File: config.mk
export PLATFORM = ihp-sg13g2
export DESIGN_NAME = booth_mul_pipe_flat
export DESIGN_NICKNAME = d
export VERILOG_FILES = /design/src/rtl/booth_mul_pipe_if.sv /design/src/rtl/booth_mul_pipe.sv /design/src/flat_wrapper.sv
export SDC_FILE = /design/constraint.sdc
export NUM_CORES = 2
export LEC_CHECK = 0
export BUFFER_PORTS_ARGS = -buffer_cell sg13g2_buf_4
export CORE_ASPECT_RATIO = 0.6
export CORE_MARGIN = 20
export CORE_UTILIZATION = 35
export CTS_CLUSTER_DIAMETER = 120
export CTS_CLUSTER_SIZE = 5
export DETAILED_ROUTE_END_ITERATION = 6
export PLACE_DENSITY = 0.46
export SYNTH_ARGS = -nofsm -noshare
export SYNTH_HDL_FRONTEND = slang
export SYNTH_SLANG_ARGS = --single-unit
File: constraint.sdc
create_clock -name clk -period 18.6 [get_ports clk]
set_input_delay 2.79 -clock clk [delete_from_list [all_inputs] [get_ports clk]]
set_output_delay 2.79 -clock clk [all_outputs]
set_load 0.02 [all_outputs]
File: src/rtl/booth_mul_pipe_if.sv
// Handshake bundle for booth_mul_pipe: request side (operands, modes, tag)
// and response side (product, tag), each with its own valid/ready pair.
interface booth_mul_pipe_if #(
    parameter int WIDTH = 32,
    parameter int TAG_W = 4
);
    logic               in_valid;
    logic               in_ready;
    logic               a_signed;
    logic               b_signed;
    logic [WIDTH-1:0]   multiplicand;
    logic [WIDTH-1:0]   multiplier;
    logic [TAG_W-1:0]   in_tag;
    logic               out_valid;
    logic               out_ready;
    logic [2*WIDTH-1:0] result;
    logic [TAG_W-1:0]   out_tag;

    modport master (
        output in_valid, a_signed, b_signed, multiplicand, multiplier, in_tag, out_ready,
        input  in_ready, out_valid, result, out_tag
    );

    modport slave (
        input  in_valid, a_signed, b_signed, multiplicand, multiplier, in_tag, out_ready,
        output in_ready, out_valid, result, out_tag
    );
endinterface

File: src/rtl/booth_mul_pipe.sv
// Pipelined radix-4 Booth multiplier with whole-pipe valid/ready flow control,
// per-operand signed/unsigned mode and a tag travelling alongside each operation.
module booth_mul_pipe #(
    parameter int WIDTH  = 32,
    parameter int STAGES = 5,
    parameter int TAG_W  = 4
) (
    input logic             clk,
    input logic             rst,
    booth_mul_pipe_if.slave bus
);
    localparam int EW = WIDTH + 2;
    localparam int PW = 2 * WIDTH;
    localparam int ND = EW / 2;

    // Booth digits are spread evenly over the stages; stage s owns digit i
    // when i*STAGES/ND == s, so deep pipelines may have digit-free stages.
    function automatic int digit_stage(input int idx);
        return (idx * STAGES) / ND;
    endfunction

    function automatic logic signed [EW-1:0] extend(input logic [WIDTH-1:0] v, input logic sgn);
        return {{2{sgn & v[WIDTH-1]}}, v};
    endfunction

    // Partial product in one's-complement form; neg flags the +1 correction.
    function automatic logic [PW-1:0] booth_pp(input logic signed [EW-1:0] a,
                                               input logic [2:0] trip,
                                               output logic neg);
        logic [PW-1:0] a_w;
        logic [PW-1:0] mag;
        a_w = {{(PW-EW){a[EW-1]}}, a};
        mag = '0;
        neg = 1'b0;
        case (trip)
            3'b001, 3'b010: mag = a_w;
            3'b011:         mag = a_w << 1;
            3'b100: begin   mag = a_w << 1; neg = 1'b1; end
            3'b101, 3'b110: begin mag = a_w; neg = 1'b1; end
            default:        mag = '0;
        endcase
        return neg ? ~mag : mag;
    endfunction

    logic                 vld_p   [STAGES];
    logic [TAG_W-1:0]     tag_p   [STAGES];
    logic signed [EW-1:0] a_p     [STAGES];
    logic signed [EW-1:0] b_p     [STAGES];
    logic signed [PW-1:0] acc_p   [STAGES];

    logic                 vld_in  [STAGES];
    logic [TAG_W-1:0]     tag_in  [STAGES];
    logic signed [EW-1:0] a_in    [STAGES];
    logic signed [EW-1:0] b_in    [STAGES];
    logic signed [PW-1:0] acc_in  [STAGES];
    logic signed [PW-1:0] acc_nxt [STAGES];

    logic advance;

    assign advance      = !vld_p[STAGES-1] || bus.out_ready;
    assign bus.in_ready = advance;

    // ---- stage inputs: stage 0 takes the extended operands, later stages chain
    always_comb begin
        vld_in[0] = bus.in_valid;
        tag_in[0] = bus.in_tag;
        a_in[0]   = extend(bus.multiplicand, bus.a_signed);
        b_in[0]   = extend(bus.multiplier, bus.b_signed);
        acc_in[0] = '0;
        for (int s = 1; s < STAGES; s++) begin
            vld_in[s] = vld_p[s-1];
            tag_in[s] = tag_p[s-1];
            a_in[s]   = a_p[s-1];
            b_in[s]   = b_p[s-1];
            acc_in[s] = acc_p[s-1];
        end
    end

    // ---- per-stage reduction: accumulate this stage's share of the digits
    always_comb begin
        logic [EW:0]   b_pad;
        logic [PW-1:0] pp;
        logic          neg;
        b_pad = '0;
        pp    = '0;
        neg   = 1'b0;
        for (int s = 0; s < STAGES; s++) begin
            acc_nxt[s] = acc_in[s];
            b_pad      = {b_in[s], 1'b0};
            for (int i = 0; i < ND; i++) begin
                if (digit_stage(i) == s) begin
                    pp         = booth_pp(a_in[s], b_pad[2*i +: 3], neg);
                    acc_nxt[s] = acc_nxt[s] + $signed(pp << (2*i))
                                            + $signed(PW'(neg) << (2*i));
                end
            end
        end
    end

    // ---- stage registers: the whole pipe moves together on advance
    always_ff @(posedge clk or posedge rst) begin
        if (rst) begin
            for (int s = 0; s < STAGES; s++) begin
                vld_p[s] <= 1'b0;
                tag_p[s] <= '0;
                a_p[s]   <= '0;
                b_p[s]   <= '0;
                acc_p[s] <= '0;
            end
        end else if (advance) begin
            for (int s = 0; s < STAGES; s++) begin
                vld_p[s] <= vld_in[s];
                if (vld_in[s]) begin
                    tag_p[s] <= tag_in[s];
                    a_p[s]   <= a_in[s];
                    b_p[s]   <= b_in[s];
                    acc_p[s] <= acc_nxt[s];
                end
            end
        end
    end

    assign bus.out_valid = vld_p[STAGES-1];
    assign bus.result    = acc_p[STAGES-1];
    assign bus.out_tag   = tag_p[STAGES-1];
endmodule
File: src/flat_wrapper.sv
// flat-port wrapper written by rule: the top's interface ports become plain ports
module booth_mul_pipe_flat 
#(
    parameter int WIDTH  = 32,
    parameter int STAGES = 5,
    parameter int TAG_W  = 4
)
  (clk, rst, bus_in_valid, bus_a_signed, bus_b_signed, bus_multiplicand, bus_multiplier, bus_in_tag, bus_out_ready, bus_in_ready, bus_out_valid, bus_result, bus_out_tag);
  booth_mul_pipe_if #(.WIDTH(WIDTH), .TAG_W(TAG_W)) bus_i ();
  input logic clk;
  input logic rst;
  input wire logic [$bits(bus_i.in_valid)-1:0] bus_in_valid;
  input wire logic [$bits(bus_i.a_signed)-1:0] bus_a_signed;
  input wire logic [$bits(bus_i.b_signed)-1:0] bus_b_signed;
  input wire logic [$bits(bus_i.multiplicand)-1:0] bus_multiplicand;
  input wire logic [$bits(bus_i.multiplier)-1:0] bus_multiplier;
  input wire logic [$bits(bus_i.in_tag)-1:0] bus_in_tag;
  input wire logic [$bits(bus_i.out_ready)-1:0] bus_out_ready;
  output wire logic [$bits(bus_i.in_ready)-1:0] bus_in_ready;
  output wire logic [$bits(bus_i.out_valid)-1:0] bus_out_valid;
  output wire logic [$bits(bus_i.result)-1:0] bus_result;
  output wire logic [$bits(bus_i.out_tag)-1:0] bus_out_tag;
  assign bus_i.in_valid = bus_in_valid;
  assign bus_i.a_signed = bus_a_signed;
  assign bus_i.b_signed = bus_b_signed;
  assign bus_i.multiplicand = bus_multiplicand;
  assign bus_i.multiplier = bus_multiplier;
  assign bus_i.in_tag = bus_in_tag;
  assign bus_i.out_ready = bus_out_ready;
  assign bus_in_ready = bus_i.in_ready;
  assign bus_out_valid = bus_i.out_valid;
  assign bus_result = bus_i.result;
  assign bus_out_tag = bus_i.out_tag;
  booth_mul_pipe #(.WIDTH(WIDTH), .STAGES(STAGES), .TAG_W(TAG_W)) u_core (.clk(clk), .rst(rst), .bus(bus_i));
endmodule
### Word level (Yosys, flattened, before mapping)

Index checks and enable logic that the tools add are counted.

* register bits after elaboration: 609
* bits in latches: 0
* RAM bits: 0
* ROM bits: 0
* bits of input ports: 74
* output and inout bits: 70
* logic and storage cells: 282
* memories: 0

* add/subtract/negate cells: 33
* multiply operators: 0
* divide/modulo/power cells: 0
* $lt $le $gt $ge: 0
* equal/unequal tests: 99
* shift operators: 0
* mux-type cells: 51
* bitwise logic cells: 19
* reduce and logical (&&, ||, !) cells: 57

Operators by type and width (count)
* adder 64 bit: 16
* == test 3 bit (second input constant): 48
* one-hot mux 64 bit (2 select lines): 1
* one-hot mux 62 bit (2 select lines): 1
* one-hot mux 60 bit (2 select lines): 1
* one-hot mux 58 bit (2 select lines): 1
* one-hot mux 56 bit (2 select lines): 1
* one-hot mux 54 bit (2 select lines): 1
* one-hot mux 52 bit (2 select lines): 1
* one-hot mux 50 bit (2 select lines): 1
* == test 3 x 2 -> 1 bit (second input constant): 32
* one-hot mux 48 bit (2 select lines): 1
* one-hot mux 46 bit (2 select lines): 1
* one-hot mux 44 bit (2 select lines): 1
* one-hot mux 42 bit (2 select lines): 1
* one-hot mux 40 bit (2 select lines): 1
* one-hot mux 38 bit (2 select lines): 1
* one-hot mux 36 bit (2 select lines): 1
* one-hot mux 34 bit (2 select lines): 1
* adder 64 x 10 -> 64 bit: 1
* adder 64 x 12 -> 64 bit: 1
* adder 64 x 14 -> 64 bit: 1
* adder 64 x 16 -> 64 bit: 1
* adder 64 x 18 -> 64 bit: 1
* other kinds (58): 142

### Longest topological paths before layout

* depth in word-level cells: 13
* gate-level depth with buffers: 36
* mapped depth without buffers: 24

### Least setup slack after synthesis

OpenSTA, ideal clock, no wires.

* path kind: input port to flip-flop
* start point: input bus_multiplier[5]
* end point: register u_core.acc_p, in the netlist u_core.acc_in[227]
* library setup time: 0.129 ns
* arrival time: 6.091 ns
* data required time: 18.471 ns
* setup slack: 12.380 ns
* stages: 33
* buffers on the path: 9
* path through: buf_1 -> buf_8 -> or2_1 -> buf_4 -> or2_1 -> buf_4 -> nor2_1 -> a221oi_1 -> buf_1 -> xnor2_1 -> xnor2_1 -> xnor2_1 -> xor2_1 -> xor2_1 -> nand4_1 -> or4_1 -> nand3_1 -> buf_2 -> a21oi_1 -> o21ai_1 -> a21o_1 -> buf_2 -> a21oi_1 -> o21ai_1 -> buf_2 -> a22oi_1 -> buf_4 -> o21ai_1 -> a22oi_1 -> o21ai_1 -> a21oi_1 -> xnor2_1 -> o21ai_1

* cells in the longest elaborated chain, start to end: 9
* elaborated cells between the ends (all ways): 30
* classes of those cells: 4 x add/sub; 12 x eq/ne; 6 x mux; 2 x bitwise; 6 x reduce/logical

RTL lines
* from (decl): RTL line flat_wrapper.sv:16 `input wire logic [$bits(bus_i.multiplier)-1:0] bus_multiplier;`
* == test 3 x 1 -> 1 bit, or another cell as far along: RTL line booth_mul_pipe.sv:35 `case (trip)`
* OR reduction 4 bit (no line) / OR reduction 2 bit (equally long branches)
* one-hot mux 60 bit (2 select lines): RTL line booth_mul_pipe.sv:35
* inverter 60 bit: RTL line booth_mul_pipe.sv:42 `return neg ? ~mag : mag;`
* 2-to-1 mux 60 bit: RTL line booth_mul_pipe.sv:42
* adder 64 bit: RTL line booth_mul_pipe.sv:93 `acc_nxt[s] = acc_nxt[s] + $signed(pp << (2*i))`
* adder 64 x 6 -> 64 bit: RTL line booth_mul_pipe.sv:94 `+ $signed(PW'(neg) << (2*i));`
* adder 64 bit: RTL line booth_mul_pipe.sv:93
* adder 64 x 8 -> 64 bit *: RTL line booth_mul_pipe.sv:94
* to (signal, indexed assignment): RTL line booth_mul_pipe.sv:117 `acc_p[s] <= acc_nxt[s];`
* to (decl): RTL line booth_mul_pipe.sv:49 `logic signed [PW-1:0] acc_p [STAGES];`

Every way passes the cells marked *; elsewhere a longest branch is shown, timed or not.
A chain may end at the register's enable or synchronous reset.

### Worst setup path in the final report

* start point: input bus_multiplier[3]
* end point: register u_core.acc_p, in the netlist u_core.acc_in[227]

* cells in the longest elaborated chain, start to end: 11
* elaborated cells between the ends (all ways): 32
* classes of those cells: 6 x add/sub; 12 x eq/ne; 6 x mux; 2 x bitwise; 6 x reduce/logical

RTL lines (RTL line)
* == test 3 x 1 -> 1 bit, or another cell as far along: booth_mul_pipe.sv:35
* OR reduction 4 bit (no line) / OR reduction 2 bit (equally long branches)
* one-hot mux 62 bit (2 select lines): booth_mul_pipe.sv:35
* inverter 62 bit: booth_mul_pipe.sv:42
* 2-to-1 mux 62 bit: booth_mul_pipe.sv:42
* adder 64 bit: booth_mul_pipe.sv:93
* adder 64 x 4 -> 64 bit: booth_mul_pipe.sv:94
* adder 64 bit: booth_mul_pipe.sv:93
* adder 64 x 6 -> 64 bit *: booth_mul_pipe.sv:94
* adder 64 bit *: booth_mul_pipe.sv:93
* adder 64 x 8 -> 64 bit *: booth_mul_pipe.sv:94

Marked as above.

==> metrics.md <==
| Metric | Value |
|---|---|
| Status | `complete, no violations` |
| CTS sink count | `517` |
| H-tree Lvls | `4` |
| First-pass GRT wire length | `425000 µm` |
| CTS Buf Count | `131` |
| Crit-path max FO | `8` |
| Worst-path clk slew | `20 ps` |
| Syn Inst Count | `9297` |
| Yosys cell types | `37` |
| Fin crit share | `39.9%` |
| Clock root buffer | `buf_16` |
| Data required time of the worst path | `18860 ps` |
| Hold WC Path Type | `register to register` |
| Post-synth top area share | `21.7%` |
| Starting DRT DRC Count | `2610` |
| N_taps | `0` |
| Congestion Overflow GR | `0` |
| Post_cts resized | `0` |
| Most common flop cell mapped by yosys | `dfrbpq_1` |
| IO Count | `144` |
| # nets final | `8912` |
| Max-fanout violation count | `0` |
| Metal4 Routed Length | `4020 µm` |
| Avg Cell Area, Syn | `12.6 µm²` |
| Top cells by count, synth | `buf_1, nor2_1, xnor2_1` |
| Die Wd | `786 µm` |
| Starting Density | `35.4%` |
| Post-synthesis compound-gate area fraction | `19.6%` |
| Arrival time worst endpoint | `7690 ps` |
| DRT Metal2 WL | `111000 µm` |
| Simple-Gate Fraction of Synth Area | `20.7%` |
| Slew HR | `65.7%` |
| Post-layout util | `35.7%` |
| Worst-Margin Slew | `859 ps` |
| Wire length on Metal3 | `165000 µm` |
| Share of layout cells above drive strength 1 | `3.49%` |
| Post-CTS setup buffer count | `0` |
| Placed cell areas | `111000 µm²` |
| Final Setup Violations | `0` |
| Post-synthesis mux area share | `4.86%` |
| Die footprint | `383000 µm²` |
| Avg WL per Cell | `32.0 µm` |
| Final TNS setup | `0 ps` |
| Synthesized flop and latch total | `517` |
| DR DRC count | `0` |
| N_diodes | `0` |
| Post-detail-place hpwl | `237000 µm` |
| Drt first pass iters | `5` |
| GR Util All Layers | `9.25%` |
| Hold slack final | `281 ps` |
| Initial antenna violation count | `0` |
| Final WL | `283000 µm` |
| Largest net degree at the start of global routing | `9` |
| Vias in the first global route | `60800` |
| Via total after detailed routing | `57900` |
| Fmax | `135 MHz` |
| Final Instance Area | `118000 µm²` |
| Port Buf Inserts | `143` |
| Max Cap Viol | `0` |
| GPL Wtd Cong | `0.504` |
| Cts hold-fix bufs | `0` |
| Leading post-synthesis cells by cell area | `dfrbpq_1, xnor2_1, xor2_1` |
| Ys Warns | `1` |
| Mapped Nets | `9371` |
| RSZ-0062 raised after global routing | `no` |
| Post-synthesis sequential area ratio | `21.7%` |
| Via density | `6.54` |
| Count leader, synth | `buf_1` |
| Kind of critical path | `input pin to register` |
| CP startpoint kind | `input pin` |
| Skew-Pair Late Insertion Delay | `390 ps` |
| Synth area leader | `dfrbpq_1` |
| Final Slew Violations | `0` |
| Post-route ant nets | `0` |
| Maximum clock path buffer count | `4` |
| Synth-to-layout area growth | `0.752%` |
| Die height | `487 µm` |
| TritonCTS clock tree | `done` |
| Core box area | `330000 µm²` |
| Post-synthesis xor/xnor area fraction | `21.0%` |
| CP Capture Type | `register` |
| Largest family of logic cells by synthesized area | `XOR/XNOR gates` |
| Cell area after synthesis | `117000 µm²` |
| Final Hold Viols | `0` |
| Clk_skew | `13.9 ps` |
| Clock period minus worst slack | `7420 ps` |
| Site Rows | `117` |
critical path: stages:
cell and delay, ps:
buf_4 90, buf_1 230, xor2_1 310, buf_1 230, a221oi_1 290, xor2_1 180, xnor2_1 150, o21ai_1 180
a22oi_1 140, nor2b_1 190, xnor2_1 190, nor4_1 260, o21ai_1 130, nand3_1 120, a21oi_1 150, o21ai_1 310
a21o_1 240, a21oi_1 90, o21ai_1 260, a22oi_1 380, o21ai_1 180, a22oi_1 110, o21ai_1 170, a21oi_1 110
xnor2_1 110, o21ai_1 80
flip-flops by register name, indices dropped and copies added, names as in the netlist:
name,cells
u_core.bus.out_tag,4
u_core.bus.out_valid,1
u_core.bus.result,64
u_core.acc_in,232
u_core.a_in,132
u_core.vld_in,4
u_core.tag_in,16
u_core.b_in,64
layout make-up:
| type | instances | area (µm²) |
|---|---|---|
| clock buffer | 139 | 6260 |
| inverter | 237 | 1290 |
| timing repair buffer | 900 | 7570 |
| sequential | 517 | 25300 |
| multi-input combinational | 7051 | 77200 |
| clock inverter | 5 | 30.8 |
| fill | 21600 | 212000 |
placed cells by master (no fill, tap or decap), types with 55 or more instances in the layout:
cell        n
a21o_1    187
mux2_1    313
buf_4     143
buf_16    137
nor3_1    259
xor2_1    780
a221oi_1  474
nand2_1   844
nand3_1    97
xnor2_1   908
a22oi_1   175
or2_1     107
nand2b_1  144
nor2b_1   103
nor2_1    910
and2_1    237
nand4_1    55
inv_1     238
a21oi_1   462
dfrbpq_1  517
o21ai_1   815
buf_1     757
logic make-up (layout without fill, tap and decap cells):
kind of cell / after synthesis / count (layout)
DFF: 517 / 517
AOI/OAI and AO/OA: 2119 / 2119
buffers and inverters: 1729 / 1281
muxes: 313 / 313
and+or+nand+nor: 2931 / 2931
xor gates and xnor gates: 1688 / 1688
routing by layer:
metal	up-vias	global-route usage (%)	part of all wire (%)
Metal1	30200	-	-
Metal2	26800	16.0	39
Metal3	847	20.1	58
Metal4	44	0.0663	1.4
Metal5	-	0.259	0.81
through the flow:
step | worst slack, ps | std cells
after floorplan | 6920 | 9297
after global placement | 10920 | 8705
after detailed placement | 10860 | 8705
after CTS | 11440 | 8849
after global routing | 10840 | 8849
final | 11180 | 8849
path summary, 6_finish.rpt:
kind / from / endpoint / slack (ps) / cells past startpoint
setup / recovery: bus_multiplier[3] / u_core.acc_in[227] / 11180 / 26
hold / removal: u_core.acc_in[22] / u_core.acc_in[22] / 280 / 2
setup reg to reg: u_core.b_in[87] / u_core.acc_in[127] / 11750 / 31
hold reg to reg: u_core.acc_in[22] / u_core.acc_in[22] / 280 / 2
max in group asynchronous: rst / u_core.acc_in[71] / 13580 / 11
min in group asynchronous: rst / u_core.bus.result[42] / 2910 / 3
Power is left out: the tool's default activity adds up to more than one toggle a clock period on the data nets, which glitch-free logic cannot reach.
